==> config.mk <==
export PLATFORM = ihp-sg13g2
export DESIGN_NAME = hd_block_writer_flat
export DESIGN_NICKNAME = d
export VERILOG_FILES = /design/src/rtl/hd_block_writer_if.sv /design/src/rtl/hd_block_writer.sv /design/src/flat_wrapper.sv
export SDC_FILE = /design/constraint.sdc
export NUM_CORES = 1
export LEC_CHECK = 0
export BUFFER_PORTS_ARGS = -buffer_cell sg13g2_buf_4
export CAP_MARGIN = 40
export CELL_PAD_IN_SITES_DETAIL_PLACEMENT = 1
export CELL_PAD_IN_SITES_GLOBAL_PLACEMENT = 1
export CORE_UTILIZATION = 35
export CTS_CLUSTER_DIAMETER = 150
export DETAILED_ROUTE_END_ITERATION = 6
export PLACE_DENSITY = 0.68
export SLEW_MARGIN = 20
export SYNTH_ARGS = -nofsm -noshare
export SYNTH_HDL_FRONTEND = slang
export SYNTH_SLANG_ARGS = --single-unit
==> constraint.sdc <==
create_clock -name clk -period 5.7 [get_ports clk]
set_clock_uncertainty 0.2 [all_clocks]
set_input_delay 0.57 -clock clk [delete_from_list [all_inputs] [get_ports clk]]
set_output_delay 0.57 -clock clk [all_outputs]
set_load 0.03 [all_outputs]
==> src/rtl/hd_block_writer_if.sv <==
// ----------------------------------------------------------------------------
// hd_block_writer_if
//   Bundles the request, RAM read and HD write signals of the block writer.
//   slave  : the block writer itself (takes requests and RAM data, drives the
//            RAM read port, the HD write port and status).
//   master : the environment (requester plus RAM and HD models).
//
//   start/block_num/ram_base/length : save request
//   ram_addr/ram_re/ram_data        : synchronous RAM read port
//   hd_addr/hd_wdata/hd_we          : HD write port
//   busy/done/error                 : status
// ----------------------------------------------------------------------------
interface hd_block_writer_if;
    logic        start;
    logic [31:0] block_num;
    logic [31:0] ram_base;
    logic [31:0] length;
    logic [31:0] ram_addr;
    logic        ram_re;
    logic [31:0] ram_data;
    logic [31:0] hd_addr;
    logic [31:0] hd_wdata;
    logic        hd_we;
    logic        busy;
    logic        done;
    logic        error;

    modport master (
        output start, block_num, ram_base, length, ram_data,
        input  ram_addr, ram_re, hd_addr, hd_wdata, hd_we, busy, done, error
    );

    modport slave (
        input  start, block_num, ram_base, length, ram_data,
        output ram_addr, ram_re, hd_addr, hd_wdata, hd_we, busy, done, error
    );
endinterface

==> src/rtl/hd_block_writer.sv <==
// ----------------------------------------------------------------------------
// hd_block_writer
//   Swap-out engine: copies a process image from RAM into its fixed-size HD
//   block. Writes a one-word length header at the block base, then streams the
//   payload to the following HD lines with no gaps.
//
// Ports:
//   clk    : clock, all state changes on posedge
//   reset  : asynchronous, active-high; returns to IDLE with all outputs 0
//   bus    : hd_block_writer_if.slave (request, RAM read port, HD write port,
//            busy/done/error status)
//
// Parameters:
//   BLOCK_SIZE : HD words per block (header + up to BLOCK_SIZE-1 payload words)
//   HD_DEPTH   : HD words in total; HD_DEPTH/BLOCK_SIZE blocks
// ----------------------------------------------------------------------------
module hd_block_writer #(
    parameter int BLOCK_SIZE = 200,
    parameter int HD_DEPTH   = 4000
) (
    input  logic               clk,
    input  logic               reset,
    hd_block_writer_if.slave   bus
);

    localparam int          NB      = HD_DEPTH / BLOCK_SIZE;
    localparam logic [31:0] NB_W    = 32'(NB);
    localparam logic [31:0] BS_W    = 32'(BLOCK_SIZE);
    localparam logic [31:0] MAX_LEN = 32'(BLOCK_SIZE - 1);

    typedef enum logic [2:0] {
        IDLE,
        HEADER,
        PRIME,
        COPY,
        DONE
    } state_t;

    state_t      state;
    logic [31:0] len_r;   // captured payload length L
    logic [31:0] wcnt;    // index k of the payload word currently on the HD port

    // A request fits when the block exists and the payload fits behind the header.
    function automatic logic req_ok(input logic [31:0] bn, input logic [31:0] len);
        return (bn < NB_W) && (len != 32'd0) && (len <= MAX_LEN);
    endfunction

    always_ff @(posedge clk or posedge reset) begin
        if (reset) begin
            state        <= IDLE;
            len_r        <= 32'd0;
            wcnt         <= 32'd0;
            bus.ram_addr <= 32'd0;
            bus.ram_re   <= 1'b0;
            bus.hd_addr  <= 32'd0;
            bus.hd_wdata <= 32'd0;
            bus.hd_we    <= 1'b0;
            bus.busy     <= 1'b0;
            bus.done     <= 1'b0;
            bus.error    <= 1'b0;
        end else begin
            bus.done  <= 1'b0;
            bus.error <= 1'b0;

            case (state)
                // DONE behaves like IDLE for request sampling so that a start
                // in the done cycle is taken without an extra gap.
                IDLE, DONE: begin
                    state <= IDLE;
                    if (bus.start) begin
                        if (req_ok(bus.block_num, bus.length)) begin
                            state        <= HEADER;
                            len_r        <= bus.length;
                            bus.hd_we    <= 1'b1;
                            bus.hd_addr  <= bus.block_num * BS_W;
                            bus.hd_wdata <= bus.length;
                            bus.ram_re   <= 1'b1;
                            bus.ram_addr <= bus.ram_base;
                            bus.busy     <= 1'b1;
                        end else begin
                            bus.error <= 1'b1;
                        end
                    end
                end

                // Header is on the HD port; read 0 is in flight. Issue read 1.
                HEADER: begin
                    state     <= PRIME;
                    bus.hd_we <= 1'b0;
                    if (len_r > 32'd1) begin
                        bus.ram_re   <= 1'b1;
                        bus.ram_addr <= bus.ram_addr + 32'd1;
                    end else begin
                        bus.ram_re <= 1'b0;
                    end
                end

                // Read 0 data is now on ram_data: write payload word 0, issue read 2.
                PRIME: begin
                    state        <= COPY;
                    wcnt         <= 32'd0;
                    bus.hd_we    <= 1'b1;
                    bus.hd_addr  <= bus.hd_addr + 32'd1;
                    bus.hd_wdata <= bus.ram_data;
                    if (len_r > 32'd2) begin
                        bus.ram_re   <= 1'b1;
                        bus.ram_addr <= bus.ram_addr + 32'd1;
                    end else begin
                        bus.ram_re <= 1'b0;
                    end
                end

                // Reads run two words ahead of writes; stop issuing at word L-1.
                COPY: begin
                    if (wcnt == len_r - 32'd1) begin
                        state      <= DONE;
                        bus.hd_we  <= 1'b0;
                        bus.ram_re <= 1'b0;
                        bus.busy   <= 1'b0;
                        bus.done   <= 1'b1;
                    end else begin
                        wcnt         <= wcnt + 32'd1;
                        bus.hd_addr  <= bus.hd_addr + 32'd1;
                        bus.hd_wdata <= bus.ram_data;
                        if (wcnt + 32'd3 < len_r) begin
                            bus.ram_re   <= 1'b1;
                            bus.ram_addr <= bus.ram_addr + 32'd1;
                        end else begin
                            bus.ram_re <= 1'b0;
                        end
                    end
                end

                default: begin
                    state <= IDLE;
                end
            endcase
        end
    end

endmodule

==> src/flat_wrapper.sv <==
// flat-port wrapper written by rule: the top's interface ports become plain ports
module hd_block_writer_flat 
#(
    parameter int BLOCK_SIZE = 200,
    parameter int HD_DEPTH   = 4000
)
  (clk, reset, bus_start, bus_block_num, bus_ram_base, bus_length, bus_ram_data, bus_ram_addr, bus_ram_re, bus_hd_addr, bus_hd_wdata, bus_hd_we, bus_busy, bus_done, bus_error);
  hd_block_writer_if bus_i ();
  input  logic clk;
  input  logic reset;
  input wire logic [$bits(bus_i.start)-1:0] bus_start;
  input wire logic [$bits(bus_i.block_num)-1:0] bus_block_num;
  input wire logic [$bits(bus_i.ram_base)-1:0] bus_ram_base;
  input wire logic [$bits(bus_i.length)-1:0] bus_length;
  input wire logic [$bits(bus_i.ram_data)-1:0] bus_ram_data;
  output wire logic [$bits(bus_i.ram_addr)-1:0] bus_ram_addr;
  output wire logic [$bits(bus_i.ram_re)-1:0] bus_ram_re;
  output wire logic [$bits(bus_i.hd_addr)-1:0] bus_hd_addr;
  output wire logic [$bits(bus_i.hd_wdata)-1:0] bus_hd_wdata;
  output wire logic [$bits(bus_i.hd_we)-1:0] bus_hd_we;
  output wire logic [$bits(bus_i.busy)-1:0] bus_busy;
  output wire logic [$bits(bus_i.done)-1:0] bus_done;
  output wire logic [$bits(bus_i.error)-1:0] bus_error;
  assign bus_i.start = bus_start;
  assign bus_i.block_num = bus_block_num;
  assign bus_i.ram_base = bus_ram_base;
  assign bus_i.length = bus_length;
  assign bus_i.ram_data = bus_ram_data;
  assign bus_ram_addr = bus_i.ram_addr;
  assign bus_ram_re = bus_i.ram_re;
  assign bus_hd_addr = bus_i.hd_addr;
  assign bus_hd_wdata = bus_i.hd_wdata;
  assign bus_hd_we = bus_i.hd_we;
  assign bus_busy = bus_i.busy;
  assign bus_done = bus_i.done;
  assign bus_error = bus_i.error;
  hd_block_writer #(.BLOCK_SIZE(BLOCK_SIZE), .HD_DEPTH(HD_DEPTH)) u_core (.clk(clk), .reset(reset), .bus(bus_i));
endmodule
After elaboration in Yosys (flattened, before gate mapping) --
Index checks and enable logic that the tools add are counted.
Cells by class: add/sub/neg operators 5, $mul 1, divide/modulo/power cells 0, $lt $le $gt $ge 5, eq/ne operators 12, shift-type cells 0, mux-type cells 36, bitwise operators 0, reduce and logical (&&, ||, !) cells 16
Operators with widths (number):
- $mux 32 | 13
- $pmux 32 s3 | 2
- $pmux 32 s4 | 1
- $add 32x1->32 const B | 3
- $pmux 32 s2 | 1
- $add 32x2->32 const B | 1
- $eq 32x32->1 | 1
- $gt 32x1->1 const B | 1
- $gt 32x2->1 const B | 1
- $le 32x8->1 const B | 1
- $lt 32x32->1 | 1
- $lt 32x5->1 const B | 1
- $mul 32x5->29 const B | 1
- $reduce_bool 32->1 | 1
- $sub 32x1->32 const B | 1
- $mux 1 | 13
- $pmux 3 s4 | 1
- $reduce_and 4->1 | 3
- $ne 2x1->1 const B | 5
- $pmux 1 s4 | 2
- $reduce_and 7->1 | 1
- $eq 3x2->1 const B | 2
- $mux 3 | 2
- $reduce_and 3->1 | 2
- other kinds (11) | 14
Storage, ports and cells: bits in registers 168, latch bits 0, bits in writable memories 0, memory bits (read-only) 0, input bits 131, output and inout bits 101, memories 0

Longest topological paths before layout --
Gate-level depths: netlist (run 1).
word-level depth 6, gate-level depth with buffers 18, gate-level depth less buffers 12

Worst setup path after synthesis (run 1) --
No wires, ideal clock.
path type register to register, start point register u_core.len_r[20], end point register, netlist name u_core.bus.ram_addr[0], arrival time 2.178 ns, setup slack 3.194 ns, cell stages (with the launch flop) 17, clock period less this slack 2.506 ns, cell sequence dfrbpq_1 > buf_2 > nor4_1 > and4_1 > and4_1 > buf_4 > mux2_1 > a221oi_1 > or4_1 > or4_1 > buf_4 > inv_4 > or3_1 > buf_4 > buf_4 > or4_1 > a22oi_1
Between the ends: longest elaborated chain between the ends 4, elaborated cells on any way between the ends 10, those cells by class add/sub: 1; order compare: 3; eq/ne: 5; reduce/logical: 1
Ends and longest elaborated chain:
- from (decl) | line hd_block_writer.sv:40 | logic [31:0] len_r;
- from (signal assigned) | line hd_block_writer.sv:73 | len_r <= bus.length;
- $sub 32x1->32 | line hd_block_writer.sv:115 | if (wcnt == len_r - 32'd1) begin
- $eq 32x32->1 | line hd_block_writer.sv:115
- $ne 2x2->1 (no line)
- $reduce_and 7->1 (no line) (*)
Every way passes the cells marked *; elsewhere a longest branch is shown, timed or not. A chain may end at the register's enable or synchronous reset.

Final worst setup path (run 1) --
start point register u_core.wcnt[6], end point register, netlist name u_core.bus.ram_addr[28]
Between the ends: longest elaborated chain between the ends 4, elaborated cells on any way between the ends 6, those cells by class add/sub: 1; order compare: 1; eq/ne: 3; reduce/logical: 1
Ends and longest elaborated chain:
- from (decl) | line hd_block_writer.sv:41 | logic [31:0] wcnt;
- from (signal assigned) | line hd_block_writer.sv:122 | wcnt <= wcnt + 32'd1;
- $add 32x2->32 | line hd_block_writer.sv:125 | if (wcnt + 32'd3 < len_r) begin
- $lt 32x32->1 | line hd_block_writer.sv:125
- $ne 2x1->1 (no line)
- $reduce_and 7->1 (no line) (*)
Marks and branches as above.

==> metrics.md, run 1 <==
| Metric | Value |
|---|---|
| Status | `finished, violations left` |
| Failing checks | `fanout limit` |
| DRT iter0 DRCs | `697` |
| Wire per inst | `33.22 um` |
| Post-Route WL | `62.89 mm` |
| HPWL after detailed placement | `50.98 mm` |
| Sequential Power Share | `52.3%` |
| Pwr/cell area | `110.4 nW/um^2` |
| Synth Warn # | `1` |
| Area growth syn-to-layout | `19.58%` |
| R2r startpoint | `u_core.wcnt[6]` |
| Dominant cell type by area after synthesis | `dfrbpq_1` |
| Crit end category | `register` |
| Worst EP arrival | `3.64 ns` |
| Total Power | `2.952 mW` |
| Internal | `2.452 mW` |
| Largest cells by area after synthesis | `dfrbpq_1, o21ai_1, a21oi_1` |
| Metal4 routed WL | `1.186 mm` |
| DIE AREA | `82780 um^2` |
| DR WL Metal3 | `28.77 mm` |
| Hold Buf Count CTS | `0` |
| Antenna violations before repair | `0` |
| Chip height | `287.7 um` |
| Final Setup Violations | `0` |
| Req. time, crit path | `5.74 ns` |
| Core region area | `62870 um^2` |
| Initial DRT Pass Iterations | `4` |
| Clock sink count | `168` |
| Largest net degree at the start of global routing | `17` |
| PortBufs | `231` |
| Hold path startpoint | `u_core.bus.hd_wdata[25]` |
| Area share of the largest cell type after synthesis | `36.82%` |
| RSZ-0062 raised after global routing | `false` |
| Ant diodes | `0` |
| Max-cap violations | `0` |
| Worst min path class | `register to register` |
| Net Count, Synth | `1752` |
| Final Cell Area | `26730 um^2` |
| CP max FO | `8` |
| Distinct cells, synth | `36` |
| WHS | `0.08606 ns` |
| Final Non-Filler Cells | `1893` |
| CTS clk-pin slew, worst paths | `0.03 ns` |
| # Taps | `0` |
| Mapped Cells | `1621` |
| Setup bufs post-CTS | `0` |
| I/O pin total | `232` |
| Fmax | `278.0 MHz` |
| Final ANT Viol Nets | `0` |
| Placed Cells | `1836` |
| Top_reg_cell synth | `dfrbpq_1` |
| Slew HR | `77.76%` |
| Peak supply drop | `0.006998 V` |
| P_sw | `0.4972 mW` |
| Switch share | `16.84%` |
| First-pass GRT wire length | `95.54 mm` |
| Seq cells post-synth | `168` |
| GPL Wtd Cong | `0.6150` |
| Core Util, Final | `42.51%` |
| Register area share after synthesis | `36.82%` |
| CTS tree | `done` |
| CP Launch Type | `register` |
| Logic pwr share | `4.9%` |
| Post_cts resized | `0` |
| Initial cell density of the core | `35.55%` |
| Setup_tns | `0 ns` |
| Nets | `2018` |
| Root Buffer | `buf_8` |
| Via Count | `12620` |
| Vias in the first global route | `13400` |
| Deepest clock path buffer count | `3` |
| Setup WS post-layout | `2.103 ns` |
| Mean area per synthesized cell | `13.79 um^2` |
| Final Hold Viols | `0` |
| Gr usage total | `9.841%` |
| Max-fanout violation count | `1` |
| WL Metal2 | `32.93 mm` |
| DP Area | `25180 um^2` |
| FP Rows | `66` |
| DRC Markers | `0` |
| Leakage | `2255 nW` |
| Die Wd | `287.7 um` |
| Final period util | `63.11%` |
| Vias per cell | `6.667` |
| Fin. max-slew vios | `0` |
| Post-placement setup slack | `2.174 ns` |
| CP Launch Point | `u_core.wcnt[6]` |
| Clock insertion delay at the later pin of the skew report | `0.37 ns` |
| Number of CTS-inserted buffers | `49` |
| Fraction of layout cells with a size suffix above 1 | `15.27%` |
| H-tree Lvls | `5` |
| Post-Syn Area | `22350 um^2` |
| Clock power frac | `42.8%` |
| Fillers | `4483` |
| Clock period minus worst slack | `3.597 ns` |
| Gr ovfl total | `0` |
| Category of the most critical setup path | `register to register` |
| Worst slew pin tran | `0.5577 ns` |
[final timing paths]
path	end	slack [ns]	cells after the start
min in group asynchronous	u_core.bus.hd_addr[0]	0.32	2
min reg2reg	u_core.bus.hd_wdata[25]	0.09	2
max in group asynchronous	u_core.len_r[13]	3.67	7
max	u_core.bus.ram_addr[28]	2.10	15
max reg2reg	u_core.bus.ram_addr[28]	2.10	15
min	u_core.bus.hd_wdata[25]	0.09	2
[layer usage]
metal	part of all wire [%]	up-vias	track usage, %
Metal1	-	6350	-
Metal2	52	6034	23.87
Metal3	46	236	16.16
Metal4	1.9	0	0.03628
Metal5	0	-	0
[cell usage in the layout, fill, tap and decap left out]
cell,n
nor4_1,63
and2_1,94
or3_1,11
a21oi_1,111
xor2_1,22
a221oi_1,19
or4_1,33
buf_4,231
nand3_1,62
nand3b_1,18
and4_1,20
nor3_2,2
inv_1,106
nand2b_1,34
a22oi_1,52
nor2b_1,15
o21ai_1,172
nor3_1,50
inv_4,1
nand2_1,124
nor2_2,1
xnor2_1,54
nor4_2,3
buf_8,33
dfrbpq_1,168
a21o_1,30
inv_2,1
nor2_1,104
buf_1,144
mux2_1,19
a21oi_2,1
or2_1,19
buf_16,16
and3_1,12
nand4_1,48
[state kept, by name, indices dropped and copies added, names as in the netlist]
| signal | flops |
|---|---|
| u_core.bus.hd_wdata | 32 |
| u_core.len_r | 32 |
| u_core.bus.error | 1 |
| u_core.bus.busy | 1 |
| u_core.wcnt | 32 |
| u_core.state | 3 |
| u_core.bus.ram_re | 1 |
| u_core.bus.ram_addr | 32 |
| u_core.bus.done | 1 |
| u_core.bus.hd_we | 1 |
| u_core.bus.hd_addr | 32 |
[power groups by stage]
| stage | combinational (mW) | sequential (mW) | clock [mW] |
|---|---|---|---|
| floorplan | 0.0482 | 1.58 | 0 |
| global placement | 0.146 | 1.56 | 0 |
| detailed placement | 0.148 | 1.56 | 0 |
| CTS | 0.148 | 1.54 | 1.28 |
| global route | 0.158 | 1.54 | 1.33 |
| finish | 0.146 | 1.54 | 1.26 |
[synth_stat cells, types with 30 or more instances]
cell	instances
nor3_1	50
a21oi_1	111
nand4_1	48
buf_1	100
nor4_1	63
a21o_1	30
nand2_1	124
xnor2_1	54
nand3_1	62
o21ai_1	172
or4_1	33
a22oi_1	52
and2_1	94
nor2_1	104
nand2b_1	34
dfrbpq_1	168
inv_1	98
buf_2	37
[cell type report]
type                       count  area (um^2)  share of cell area [%]
multi-input combinational   1193        12000                   44.90
clock inverter                 8        43.55                  0.1629
timing repair buffer         375         4398                   16.46
inverter                     100        551.6                   2.064
sequential                   168         8230                   30.79
clock buffer                  49         1504                   5.628
[cells by family after synthesis]
group                     synth area share, %
and+or+nand+nor                         30.19
AOI/OAI and AO/OA                       17.02
buffers and inverters                   9.490
DFF                                     36.82
xor gates and xnor gates                4.936
muxes                                   1.542
[critical path, cell delays in order, from the launching register on]
cell	delay (ns)
dfrbpq_1	0.25
nand4_1	0.33
nor4_2	0.29
buf_1	0.25
buf_1	0.19
nand2_1	0.16
a221oi_1	0.21
nor2_1	0.07
or3_1	0.17
and3_1	0.10
a221oi_1	0.39
buf_1	0.23
buf_1	0.18
buf_1	0.20
or3_1	0.16
a221oi_1	0.08
Note: power is estimated with default switching activity, not from simulation.
==> inputs of run 2 (changes only) <==
--- a/config.mk
+++ b/config.mk
@@ -12,7 +12,7 @@
 export CORE_UTILIZATION = 35
 export CTS_CLUSTER_DIAMETER = 150
 export DETAILED_ROUTE_END_ITERATION = 6
-export PLACE_DENSITY = 0.68
+export PLACE_DENSITY = 0.71
 export SLEW_MARGIN = 20
 export SYNTH_ARGS = -nofsm -noshare
 export SYNTH_HDL_FRONTEND = slang
==> constraint.sdc (replaced) <==
create_clock -name clk -period 3.2 [get_ports clk]
set_clock_uncertainty 0.2 [all_clocks]
set_input_delay 0.32 -clock clk [delete_from_list [all_inputs] [get_ports clk]]
set_output_delay 0.32 -clock clk [all_outputs]
set_load 0.03 [all_outputs]
==> metrics.md, run 2 (synthesis gave the netlist of run 1 again) <==
| Metric | Value |
|---|---|
| DP Area | `25400 um^2` |
| PortBufs | `231` |
| CTS clk-pin slew, worst paths | `0.03 ns` |
| CP max FO | `8` |
| Slew HR | `80.52%` |
| Peak supply drop | `0.005113 V` |
| Leakage | `2163 nW` |
| Core region area | `62870 um^2` |
| WHS | `0.02730 ns` |
| Worst min path class | `input port to register` |
| CP Launch Type | `register` |
| CP Launch Point | `u_core.len_r[20]` |
| Final Non-Filler Cells | `2005` |
| Worst EP arrival | `3.04 ns` |
| Vias in the first global route | `13840` |
| I/O pin total | `232` |
| Fraction of layout cells with a size suffix above 1 | `15.11%` |
| Max-fanout violation count | `1` |
| Setup_tns | `0 ns` |
| Final Cell Area | `28440 um^2` |
| GPL Wtd Cong | `0.6218` |
| HPWL after detailed placement | `50.70 mm` |
| Antenna violations before repair | `0` |
| CTS tree | `done` |
| Initial DRT Pass Iterations | `5` |
| Deepest clock path buffer count | `3` |
| Worst slew pin tran | `0.4884 ns` |
| Switch share | `16.72%` |
| # Taps | `0` |
| Final Setup Violations | `0` |
| DIE AREA | `82780 um^2` |
| Status | `finished, violations left` |
| Ant diodes | `0` |
| DRT iter0 DRCs | `750` |
| Failing checks | `fanout limit` |
| Pwr/cell area | `186.9 nW/um^2` |
| Post-Route WL | `65.39 mm` |
| Gr ovfl total | `0` |
| Wire per inst | `32.61 um` |
| Internal | `4.425 mW` |
| Max-cap violations | `0` |
| Worst setup path end | `u_core.bus.ram_addr[5]` |
| Gr usage total | `10.13%` |
| Clock insertion delay at the later pin of the skew report | `0.37 ns` |
| Fin. max-slew vios | `0` |
| Initial cell density of the core | `35.55%` |
| Crit end category | `register` |
| Final ANT Viol Nets | `0` |
| Logic pwr share | `6.3%` |
| RSZ-0062 raised after global routing | `false` |
| Nets | `2130` |
| Final Hold Viols | `0` |
| Via Count | `13270` |
| P_sw | `0.8886 mW` |
| FP Rows | `66` |
| R2r startpoint | `u_core.len_r[20]` |
| Core Util, Final | `45.24%` |
| Number of CTS-inserted buffers | `49` |
| Placed Cells | `1858` |
| R2R setup slack | `0.20 ns` |
| Category of the most critical setup path | `register to register` |
| Clock power frac | `42.0%` |
| Chip height | `287.7 um` |
| Vias per cell | `6.618` |
| Clock sink count | `168` |
| Final period util | `93.70%` |
| First-pass GRT wire length | `99.30 mm` |
| Sequential Power Share | `51.7%` |
| FF-to-FF path depth | `12` |
| Commonest non-fill, non-tap cells in the layout | `buf_4, o21ai_1, dfrbpq_1` |
| Area growth syn-to-layout | `27.25%` |
| Req. time, crit path | `3.25 ns` |
| Clock period minus worst slack | `2.998 ns` |
| H-tree Lvls | `5` |
| Fmax | `333.5 MHz` |
| Die Wd | `287.7 um` |
| Root Buffer | `buf_8` |
| Reg-to-reg endpoint | `u_core.bus.ram_addr[5]` |
| Most common cell after layout, fill and taps aside | `buf_4` |
| Largest net degree at the start of global routing | `17` |
| DRC Markers | `0` |
## run 2: changes by cell type in the layout (fill, tap and decap cells not counted), sizes merged
cell / previous run / this run
buf: 424 / 448
dlygate4sd3: 0 / 88
## run 2: through the flow
stage / total power, mW / setup WS (ns)
2_1_floorplan: 2.881 / 0.6942
3_3_place_gp: 3.032 / 0.2853
3_5_place_dp: 3.036 / 0.2144
4_1_cts: 5.325 / 0.1905
5_1_grt: 5.451 / 0.04044
6_report: 5.316 / 0.2017
## run 2: power groups by stage
stage / sequential [mW] / combinational [mW] / clock, mW
3_3_place_gp: 2.77 / 0.261 / 0
6_report: 2.75 / 0.335 / 2.23
5_1_grt: 2.75 / 0.358 / 2.34
2_1_floorplan: 2.80 / 0.0858 / 0
3_5_place_dp: 2.77 / 0.265 / 0
4_1_cts: 2.75 / 0.327 / 2.25
## run 2: layout make-up
cell class	count	area, um^2
inverters	100	553.4
clock inverters	8	43.55
flip-flops and latches	168	8230
fillers	4412	34430
clock buffers	49	1504
repair buffers	487	6082
multi-input cells	1193	12030
## run 2: repair_timing
action / 4_1_cts / 5_1_grt
setup endpoints to repair: 0 / 40
hold buffers: 82 / 6
hold endpoints to repair: 61 / 6
setup buffers: 0 / 2
gates resized for setup: 0 / 3
## run 2: worst max-delay path, cell delays in order (launching register included)
cell and delay (ns):
dfrbpq_1 0.26, nor4_1 0.33, and4_1 0.27, and4_1 0.30, mux2_1 0.20, a221oi_1 0.15, or4_1 0.16, or4_1 0.12
inv_4 0.07, or3_1 0.25, nor3_2 0.23, buf_1 0.23, a22oi_1 0.11
## run 2: routing by layer
metal | vias up | track usage (%) | routed length [um]
Metal2 | 6376 | 24.48 | 33490
Metal1 | 6580 | - | -
Metal3 | 309 | 16.58 | 29740
Metal4 | 4 | 0.2021 | 2100
Metal5 | - | 0 | 55
## run 2: how the worst min path moves through the flow
| stage | startpoint | end | slack [ns] | depth (start not counted) |
|---|---|---|---|---|
| final | bus_ram_base[16] | u_core.bus.ram_addr[16] | 0.03 | 4 |
| after global routing | bus_ram_base[5] | u_core.bus.ram_addr[5] | 0.005 | 4 |
| after CTS | bus_ram_base[29] | u_core.bus.ram_addr[29] | 0.001 | 4 |
| after detailed placement | u_core.bus.hd_wdata[0] | u_core.bus.hd_wdata[0] | 0.08 | 2 |
| after global placement | u_core.bus.hd_wdata[1] | u_core.bus.hd_wdata[1] | 0.07 | 2 |
| after floorplan | u_core.len_r[11] | u_core.len_r[11] | 0.09 | 1 |
